### src/rtl/mixer_pkg.sv
// Shared types and width helpers for the time-multiplexed PSG mixer.
// Widths are derived from the channel count so the accumulator can never wrap.
package mixer_pkg;

  localparam int MASTER_W = 4;

  typedef enum logic [1:0] {
    IDLE  = 2'd0,
    ACCUM = 2'd1,
    SCALE = 2'd2
  } mixState_t;

  function automatic int clog2(input int value);
    int result;
    result = 0;
    while ((1 << result) < value) result++;
    return result;
  endfunction

  function automatic int prodWidth(input int volW, input int envW);
    return volW + envW;
  endfunction

  // A single channel still gets one headroom bit.
  function automatic int accWidth(input int numCh, input int volW, input int envW);
    return prodWidth(volW, envW) + ((clog2(numCh) < 1) ? 1 : clog2(numCh));
  endfunction

  function automatic int idxWidth(input int numCh);
    return (clog2(numCh) < 1) ? 1 : clog2(numCh);
  endfunction

  function automatic int scaleWidth(input int accW);
    return accW + MASTER_W;
  endfunction

endpackage

### src/rtl/mixer_scale_sat.sv
// Combinational master-volume gain, right shift and saturation to the output width.
// Zero latency, no flow control; shared with the stereo mixer variant.
module mixer_scale_sat
  import mixer_pkg::*;
#(
  parameter int ACC_W     = 10,
  parameter int OUT_W     = 8,
  parameter int OUT_SHIFT = 6
) (
  input  logic [ACC_W-1:0]    acc,
  input  logic [MASTER_W-1:0] master,
  output logic [OUT_W-1:0]    satOut
);

  localparam int SP_W = scaleWidth(ACC_W);

  logic [SP_W-1:0]     prod;
  logic [SP_W-1:0]     shifted;
  logic [MASTER_W:0]   gain;

  assign gain    = {1'b0, master} + (MASTER_W + 1)'(1);
  assign prod    = SP_W'(acc) * SP_W'(gain);
  assign shifted = prod >> OUT_SHIFT;

  // Clip anything that does not fit rather than letting it wrap.
  generate
    if (SP_W > OUT_W) begin : gSat
      assign satOut = (|shifted[SP_W-1:OUT_W]) ? {OUT_W{1'b1}} : shifted[OUT_W-1:0];
    end else begin : gPass
      assign satOut = OUT_W'(shifted);
    end
  endgenerate

endmodule

### src/rtl/mixer_seq.sv
// Time-multiplexed PSG mixer: snapshot on sample_tick, one channel per clock, then scale.
// Result lands NUM_CH+2 cycles after the tick; ticks arriving while busy are dropped and flagged.
module mixer_seq
  import mixer_pkg::*;
#(
  parameter int NUM_CH    = 4,
  parameter int VOL_W     = 4,
  parameter int ENV_W     = 4,
  parameter int OUT_W     = 8,
  parameter int OUT_SHIFT = 6
) (
  input  logic                    clk,
  input  logic                    rst,
  input  logic                    sample_tick,
  input  logic [NUM_CH-1:0]       wave,
  input  logic [NUM_CH-1:0]       enable,
  input  logic [NUM_CH*VOL_W-1:0] volume,
  input  logic [NUM_CH*ENV_W-1:0] env,
  input  logic [MASTER_W-1:0]     master_vol,
  output logic [OUT_W-1:0]        mixout,
  output logic                    out_valid,
  output logic                    busy,
  output logic                    overrun
);

  localparam int PROD_W = prodWidth(VOL_W, ENV_W);
  localparam int ACC_W  = accWidth(NUM_CH, VOL_W, ENV_W);
  localparam int IDX_W  = idxWidth(NUM_CH);

  mixState_t state, nextState;

  logic [IDX_W-1:0]    idx;
  logic [ACC_W-1:0]    acc;
  logic [NUM_CH-1:0]   snapOn;
  logic [VOL_W-1:0]    snapVol [NUM_CH];
  logic [ENV_W-1:0]    snapEnv [NUM_CH];
  logic [MASTER_W-1:0] snapMaster;

  logic                startPass;
  logic                loadOut;
  logic                lastCh;
  logic [PROD_W-1:0]   term;
  logic [OUT_W-1:0]    scaled;

  assign busy   = (state != IDLE);
  assign lastCh = (idx == IDX_W'(NUM_CH - 1));

  always_ff @(posedge clk) begin
    if (rst) state <= IDLE;
    else     state <= nextState;
  end

  always_comb begin
    nextState = state;
    startPass = 1'b0;
    loadOut   = 1'b0;
    case (state)
      IDLE: begin
        if (sample_tick) begin
          startPass = 1'b1;
          nextState = ACCUM;
        end
      end
      ACCUM: begin
        if (lastCh) nextState = SCALE;
      end
      SCALE: begin
        loadOut   = 1'b1;
        nextState = IDLE;
      end
      default: nextState = IDLE;
    endcase
  end

  always_comb begin
    term = '0;
    if (snapOn[idx]) term = PROD_W'(snapVol[idx]) * PROD_W'(snapEnv[idx]);
  end

  mixer_scale_sat #(
    .ACC_W    (ACC_W),
    .OUT_W    (OUT_W),
    .OUT_SHIFT(OUT_SHIFT)
  ) uScale (
    .acc   (acc),
    .master(snapMaster),
    .satOut(scaled)
  );

  // Snapshot isolates the pass from input changes until the next accepted tick.
  always_ff @(posedge clk) begin
    if (!rst && startPass) begin
      snapOn     <= wave & enable;
      snapMaster <= master_vol;
      for (int i = 0; i < NUM_CH; i++) begin
        snapVol[i] <= volume[i*VOL_W +: VOL_W];
        snapEnv[i] <= env[i*ENV_W +: ENV_W];
      end
    end
  end

  always_ff @(posedge clk) begin
    if (rst) begin
      idx       <= '0;
      acc       <= '0;
      mixout    <= '0;
      out_valid <= 1'b0;
      overrun   <= 1'b0;
    end else begin
      out_valid <= loadOut;
      overrun   <= sample_tick && busy;
      if (startPass) begin
        acc <= '0;
        idx <= '0;
      end else if (state == ACCUM) begin
        acc <= acc + ACC_W'(term);
        idx <= lastCh ? '0 : idx + IDX_W'(1);
      end
      if (loadOut) mixout <= scaled;
    end
  end

endmodule

### config.mk
export PLATFORM = ihp-sg13g2
export DESIGN_NAME = mixer_seq
export DESIGN_NICKNAME = d
export VERILOG_FILES = /design/src/rtl/mixer_pkg.sv /design/src/rtl/mixer_scale_sat.sv /design/src/rtl/mixer_seq.sv
export SDC_FILE = /design/constraint.sdc
export NUM_CORES = 1
export LEC_CHECK = 0
export ABC_AREA = 1
export BUFFER_PORTS_ARGS = -buffer_cell sg13g2_buf_2
export CAP_MARGIN = 5
export CORE_ASPECT_RATIO = 2
export CORE_MARGIN = 24
export CORE_UTILIZATION = 40
export CTS_CLUSTER_DIAMETER = 80
export DETAILED_ROUTE_END_ITERATION = 7
export SLEW_MARGIN = 15
export SYNTH_ARGS = -nofsm -noshare
export SYNTH_HDL_FRONTEND = slang
export SYNTH_HIERARCHICAL = 1
export SYNTH_SLANG_ARGS = --single-unit
export TNS_END_PERCENT = 50
### constraint.sdc
create_clock -name clk -period 2.72 [get_ports clk]
set_clock_uncertainty 0.15 [all_clocks]
set_input_delay 0.136 -clock clk [delete_from_list [all_inputs] [get_ports clk]]
set_output_delay 0.136 -clock clk [all_outputs]
set_load 0.005 [all_outputs]
Yosys cells after proc, flatten, opt, wreduce, memory -nomap -nowiden
Memories as Yosys holds them, arrays and structs flattened. A register that Yosys moved wholly into a read port is not among the register bits.
Index checks and enable logic that the tools add are counted.
{"block": "op_classes", "eq_ne": 5, "add_sub_neg": 3, "bitwise": 1, "muxes": 16, "mul": 2, "n_reduce_logical": 7, "n_lt_le_gt_ge": 1}
{"operator": "multiplier 10 x 5 -> 14 bit", "n": 1}
{"operator": "two-way mux 2 bit", "n": 7}
{"operator": "adder 10 x 8 -> 10 bit", "n": 1}
{"operator": "multiplier 4 x 4 -> 8 bit", "n": 1}
{"operator": "two-way mux 8 bit", "n": 1}
{"operator": "two-way mux 1 bit", "n": 6}
{"operator": "adder 4 x 1 -> 5 bit (second input constant)", "n": 1}
{"operator": "AND 4 bit", "n": 1}
{"operator": "equality test 2 bit (second input constant)", "n": 2}
{"operator": "!= test 2 bit (second input constant)", "n": 2}
{"operator": "case mux 2 bit (2 select lines)", "n": 1}
{"operator": "< comparator 2 x 3 -> 1 bit (second input constant)", "n": 1}
{"operator": "adder 2 x 1 -> 2 bit (second input constant)", "n": 1}
{"operator": "binary-select mux 1 bit (select 2 bit)", "n": 1}
{"operator": "equality test 2 x 1 -> 1 bit (second input constant)", "n": 1}
{"operator": "logical AND 1 bit", "n": 2}
{"operator": "zero test 2 bit", "n": 1}
{"operator": "AND reduction 2 bit", "n": 1}
{"operator": "nonzero test 2 bit", "n": 1}
{"operator": "OR reduction 2 bit", "n": 1}
{"operator": "zero test 1 bit", "n": 1}
{"block": "word_totals", "ff_bits": 32, "memories": 2, "in_bits": 47, "ram_bits": 32}
{"name": "snapEnv", "words": 4, "width": 4, "rd": 1, "rd_clocked_by_memory_dff": 1, "write_ports": 4, "line": "mixer_seq.sv:36", "source": "logic [ENV_W-1:0] snapEnv [NUM_CH];"}
{"name": "snapVol", "words": 4, "width": 4, "rd": 1, "rd_clocked_by_memory_dff": 1, "write_ports": 4, "line": "mixer_seq.sv:35", "source": "logic [VOL_W-1:0] snapVol [NUM_CH];"}

Logic depth before layout (Yosys ltp)
Gate-level depths: netlist of the first run.
{"block": "depth", "depth_word": 5, "depth_mapped": 29, "ltp_nobuf": 28}

Cells and area by module
The synthesis of the first run kept the hierarchy.
{"module": "mixer_seq", "area_each_um2": 6793.1, "cells_each": 427, "instances": 1}
{"module": "mixer_scale_sat", "area_each_um2": 2630.8, "cells_each": 306, "instances": 1}

Worst setup path after synthesis of the first run
No wires, ideal clock.
{"block": "synth_timing", "kind": "register to register", "startpoint": "reg with a tool-made name", "endpoint": "reg acc[9]", "path_buffers": 3, "period_less_slack_ns": 2.322, "t_arrival_ns": 2.045, "setup_ns": 0.128, "required_time_ns": 2.442, "setup_slack_ns": 0.398, "path_stages_with_launch": 23, "path_cell_list": "dfrbpq_1 -> buf_16 -> buf_16 -> buf_16 -> o21ai_1 -> nand2_2 -> nor2_2 -> xnor2_1 -> xor2_1 -> xnor2_1 -> xor2_1 -> nor2_1 -> nor3_2 -> nor2_2 -> o21ai_1 -> nand2_2 -> nand2_2 -> nand2_2 -> nand2_2 -> nand2_2 -> nand2_2 -> nand3_1 -> a21oi_1"}
{"element": "end signal, assigned", "line": "mixer_seq.sv:116", "source": "acc <= acc + ACC_W'(term);"}
{"element": "end, declared", "line": "mixer_seq.sv:33", "source": "logic [ACC_W-1:0] acc;"}

==> flow_summary.ini, run 1 <==
[status]
outcome = complete, but fails checks
violations = max-fanout violations

[die]
dieArea_um2 = 41500
initial_core_util_pct = 41.0
io_pins = 58
die_height_um = 265
row_count = 56
num_tap_cells = 0
core-area_um2 = 23000
die_w_um = 157

[route]
ant_nets = 0
wire_per_inst_um = 18.6
first_pass_iters = 4
drt-total-wl_um = 18100
dr.first_iter.drc_count = 237
num_vias = 4877
viasPerCell = 5.00
drc = 0

[pwr]
total_power_mw = 3.54
p_leak_nw = 732
power.density_nw_per_um2 = 285
peakVddDrop_uv = 12600

[final_layout]
fin_nets = 1011
drive_gt1_share_pct = 18.8
utilization_pct = 54.0
finalNonFillerCells = 976
area_growth_pct = 31.6
design_area_um2 = 12400
diodes = 0

[timing]
fmax_mhz = 393
drv_fanout = 1
timing_hold_violations_final = 0
tns_ps = 0
worstMarginPinSlew_ps = 396
fin_crit_ps = 2540
layout_worst_path_cycle_share_pct = 93.6
rsz0062_at_grt = true
drv_slew = 0
fin_ws_ps = 175
hold_slack_ps = 133
slew_headroom_pct = 84.2
setup_viol = 0

[logic_synthesis]
syn_area_per_cell_um2 = 12.9
yosysWarningCount = 4
synthCells = 733
synth.largest_area_cell = dfrbpq_1
ys_ff_latch = 66
synth-seq-area-share_pct = 34.3
syn_area_um2 = 9420
synth_most_common_cell = nand2_1
netlist.area_leader.share_pct = 34.3
synth_commonest_cells = 135 x nand2_1, 91 x inv_1, 70 x nand3_1
ys_dominant_reg_cell = dfrbpq_1
synth_cell_types = 33
synth_area_leaders = dfrbpq_1 34%, nand2_1 10%, nand3_1 6.7%

[placement]
port-buffer-count = 57
place_inst = 873
place_area_um2 = 10400
hpwl_um = 14300
place_congestion = 0.472
preCtsSetupSlack_ps = 135

[setup_path]
cp_data_required_time_ps = 2740
cp_data_arrival_time_ps = 2560
rr_endpoint = acc[9]
r2r_setup_slack_ps = 180
crit_path_end = acc[9]
cp-end-kind = register
crit_fanout = 8
r2r_cells = 27
critPathKind = reg2reg
cp-start-kind = register

[flow_run]
drv_cap = 0

[cts]
htreeDepth = 4
clock-sinks = 66
clk_latency_ps = 290
path_clk_slew_ps = 30
cts_made_buffers = 17
clk_path_buf_depth = 2
root_buffer = buf_8
tritoncts = built

[grt]
grt_pass1_vias = 4405
grt_max_degree = 17
grt_pass1_wl_um = 27700
grt_use_total_pct = 5.97
antenna_found_initial = 0
grt_overflow = 0

[min_path]
hold_class = reg2reg
[flip-flops by register name, summed over array words and instances (netlist names), 2 cells and up, named ones only]
name        flops
idx             2
snapVol        16
acc            10
mixout          8
state           2
snapOn          4
snapEnv        16
snapMaster      4
[worst min path at each step]
stage,from,end,slack (ps),cells after the start
after CTS,mixout[2],mixout[2],140,2
after global placement,mixout[2],mixout[2],120,2
after global routing,mixout[1],mixout[1],150,2
after floorplan,sample_tick,overrun,80,1
final,mixout[1],mixout[1],130,2
after detailed placement,mixout[5],mixout[5],130,2
[critical path: stages (launching register included)]
cell and delay, ps:
dfrbpq_2 220, inv_4 40, buf_2 120, buf_1 90, nand2_1 40, nor2b_1 30, nor2_1 80, nand2_2 80
nand2_1 60, nand3_1 110, nand3_1 90, nand3_1 150, nand3_1 100, nand2_1 60, nand2_1 40, nand3_1 140
nor2_2 100, a21oi_2 50, o21ai_1 170, nand2_2 90, nand2_2 50, nand2_2 60, nand2_2 50, nand2_2 50
nand2_2 50, nand2_2 60, nand2_2 30, a21oi_1 60
[what timing repair did]
item / CTS / global route
endpoints found under the hold margin: 44 / 0
setup buffers: 0 / 26
gates resized for setup: 0 / 49
setup endpoints to repair: 0 / 8
hold buffers: 47 / 0
[layout by cell type (no fill, tap or decap), types with 3 or more instances in the layout]
master         count
nand2b_1          25
xnor2_1           35
nor2b_1           15
a21oi_1           46
inv_2              4
dlygate4sd3_1     47
nand2_2           50
a21oi_2            3
mux2_1            31
nor2_1            57
a22oi_1            4
nand2b_2           6
buf_16            16
nor2_2            20
nand2_1          116
dfrbpq_2           5
tiehi             66
inv_1            103
nand3_1           70
xor2_1            14
dfrbpq_1          61
buf_4              5
buf_8              4
buf_1             44
o21ai_1           46
nor3_1             6
buf_2             63
[power breakdown]
part | switching [mW] | internal, mW
combinational | 0.413 | 0.345
sequential | 0.0507 | 1.46
clock | 0.370 | 0.894
[per-layer routing]
layer / global-route usage, % / vias to the layer above / wire, um
Metal5: 0 / - / 0
Metal3: 6.79 / 88 / 5500
Metal4: 0.0328 / 0 / 741
Metal1: - / 2802 / -
Metal2: 18.3 / 1987 / 11900
[kinds of logic (layout without fill, tap and decap cells)]
family                 Yosys count  count (layout)  synth area share, %
AND/OR/NAND/NOR                374             374                 33.6
buffers and inverters          111             289                 8.53
flip-flops                      66              66                 34.3
AO/OA/AOI/OAI                  101             101                 9.99
other                            1              66               0.0770
XOR/XNOR                        49              49                 7.55
multiplexers                    31              31                 5.97
[final cells by class]
type / count / area, um2
repair buffers: 162 / 1800
multi-input cells: 555 / 5500
clock buffers: 17 / 749
flip-flops and latches: 66 / 3240
tie cells: 66 / 479
fillers: 1345 / 10600
inverters: 96 / 553
clock inverters: 14 / 76.2
(Power assumes the default switching activity.)
==> run 2, diff against run 1 <==
CELL_PAD_IN_SITES_DETAIL_PLACEMENT = 1   (was unset)
CELL_PAD_IN_SITES_GLOBAL_PLACEMENT = 2   (was unset)
CORE_UTILIZATION = 38   (was 40)
PLACE_DENSITY_LB_ADDON = 0.1   (was unset)
==> flow_summary.ini, run 2 (synthesized netlist as in run 1, its figures left out) <==
[timing]
fin_crit_ps = 2650
timing_hold_violations_final = 0
drv_fanout = 1
tns_ps = 0
layout_worst_path_cycle_share_pct = 97.4
setup_viol = 0
worstMarginPinSlew_ps = 495
drv_slew = 0
rsz0062_at_grt = true
slew_headroom_pct = 80.3
fmax_mhz = 377

[route]
first_pass_iters = 4
viasPerCell = 5.18
wire_per_inst_um = 21.9
wl_metal4_um = 1340
drt-total-wl_um = 21800
num_vias = 5157
drc = 0
wl_metal3_um = 6060
dr.first_iter.drc_count = 228
ant_nets = 0
wl_metal2_um = 14400

[setup_path]
critPathKind = reg2reg
cp-end-kind = register
critPathMostFrequentCell = nand2_2
cp_data_arrival_time_ps = 2670
cp-start-kind = register
cpPeakStageDelay_ps = 200
cp_slowest_cell = dfrbpq_2
crit_fanout = 8
cp_data_required_time_ps = 2740

[grt]
grt_overflow = 0
grt_pass1_vias = 5041
grt_use_total_pct = 6.85
antenna_found_initial = 0
grt_max_degree = 17
grt_pass1_wl_um = 33800

[status]
outcome = complete, but fails checks
violations = max-fanout violations

[cts]
clk_path_buf_depth = 2
path_clk_slew_ps = 30
htreeDepth = 4
clock-sinks = 66
root_buffer = buf_8
cts_made_buffers = 17
clk_latency_ps = 300
tritoncts = built

[final_layout]
area_growth_pct = 33.9
finalNonFillerCells = 995
drive_gt1_share_pct = 20.0
nFillCells = 1811
fin_nets = 1030
final_cell_mix = 108 x nand2_1, 103 x inv_1, 70 x nand3_1
layout_commonest_cell = nand2_1
utilization_pct = 51.9
diodes = 0
reg_top3 = snapEnv: 16 flops, snapVol: 16 flops, acc: 10 flops

[pwr]
power.density_nw_per_um2 = 288
power_frac_comb_pct = 22.6
total_power_mw = 3.63
switching_share_pct = 24.9
power.switching_uw = 903
p_int_mw = 2.73
peakVddDrop_uv = 12000
p_seq_share_pct = 41.7
clkPwrFrac_pct = 35.7
p_leak_nw = 704

[die]
num_tap_cells = 0
dieArea_um2 = 43100
initial_core_util_pct = 38.8
io_pins = 58
die_height_um = 271
core-area_um2 = 24300
row_count = 58
die_w_um = 159

[min_path]
min_from = mixout[4]
hold_class = reg2reg

[placement]
place_congestion = 0.487
port-buffer-count = 57
hpwl_um = 16800
place_inst = 872

[flow_run]
drv_cap = 0
run 2: cell types whose count changed in the layout (fill, tap and decap cells not counted), sizes merged:
cell | before | now
buf | 132 | 151
run 2: timing repair:
item	4_1_cts	5_1_grt
hold buffers	47	0
pin swaps	1	48
gates resized for setup	1	66
setup buffers	0	46
endpoints found under the hold margin	44	0
endpoints found under the setup margin	2	12
run 2: metrics by stage:
stage / hold slack, ps / cell area [um2] / worst slack, ps
after floorplan: 81.5 / 9900 / 398
after global placement: 128 / 10400 / 127
after detailed placement: 132 / 10400 / -14.0
after CTS: 140 / 12000 / 20.8
after global routing: 159 / 12600 / -159
final: 136 / 12600 / 71.0
run 2: final timing paths:
check / end / slack [ps] / cells past startpoint
worst max-delay path: acc[9] / 70 / 28
worst min-delay path: mixout[4] / 140 / 2
worst max register to register: acc[9] / 70 / 28
worst min register to register: mixout[4] / 140 / 2
run 2: worst max-delay path: cells and delay by family, from the launching register on:
kind | cells | cell delay [ps]
buffers and inverters | 7 | 540
DFF | 1 | 200
xor gates and xnor gates | 4 | 550
and+or+nand+nor | 15 | 910
AOI/OAI and AO/OA | 2 | 200
run 2: cell type report:
type                       count  area [um2]  area share [%]
clock inverter                14        76.2           0.604
tie                           66         479            3.79
timing repair buffer         181        1950            15.5
clock buffer                  17         749            5.94
multi-input combinational    555        5570            44.1
inverter                      96         553            4.38
sequential                    66        3240            25.7
run 2: metal layers:
| metal | share of wire [%] | vias to the layer above | global-route usage (%) |
|---|---|---|---|
| Metal1 | - | 2848 | - |
| Metal3 | 28 | 114 | 6.90 |
| Metal4 | 6.2 | 0 | 0.241 |
| Metal5 | 0 | - | 0 |
| Metal2 | 66 | 2195 | 22.2 |
run 2: power groups by stage:
stage / clock network, mW / registers [mW] / logic (mW)
floorplan: 0 / 1.50 / 0.529
global placement: 0 / 1.52 / 0.648
detailed placement: 0 / 1.53 / 0.676
CTS: 1.32 / 1.52 / 0.719
global route: 1.37 / 1.53 / 0.914
finish: 1.30 / 1.52 / 0.822
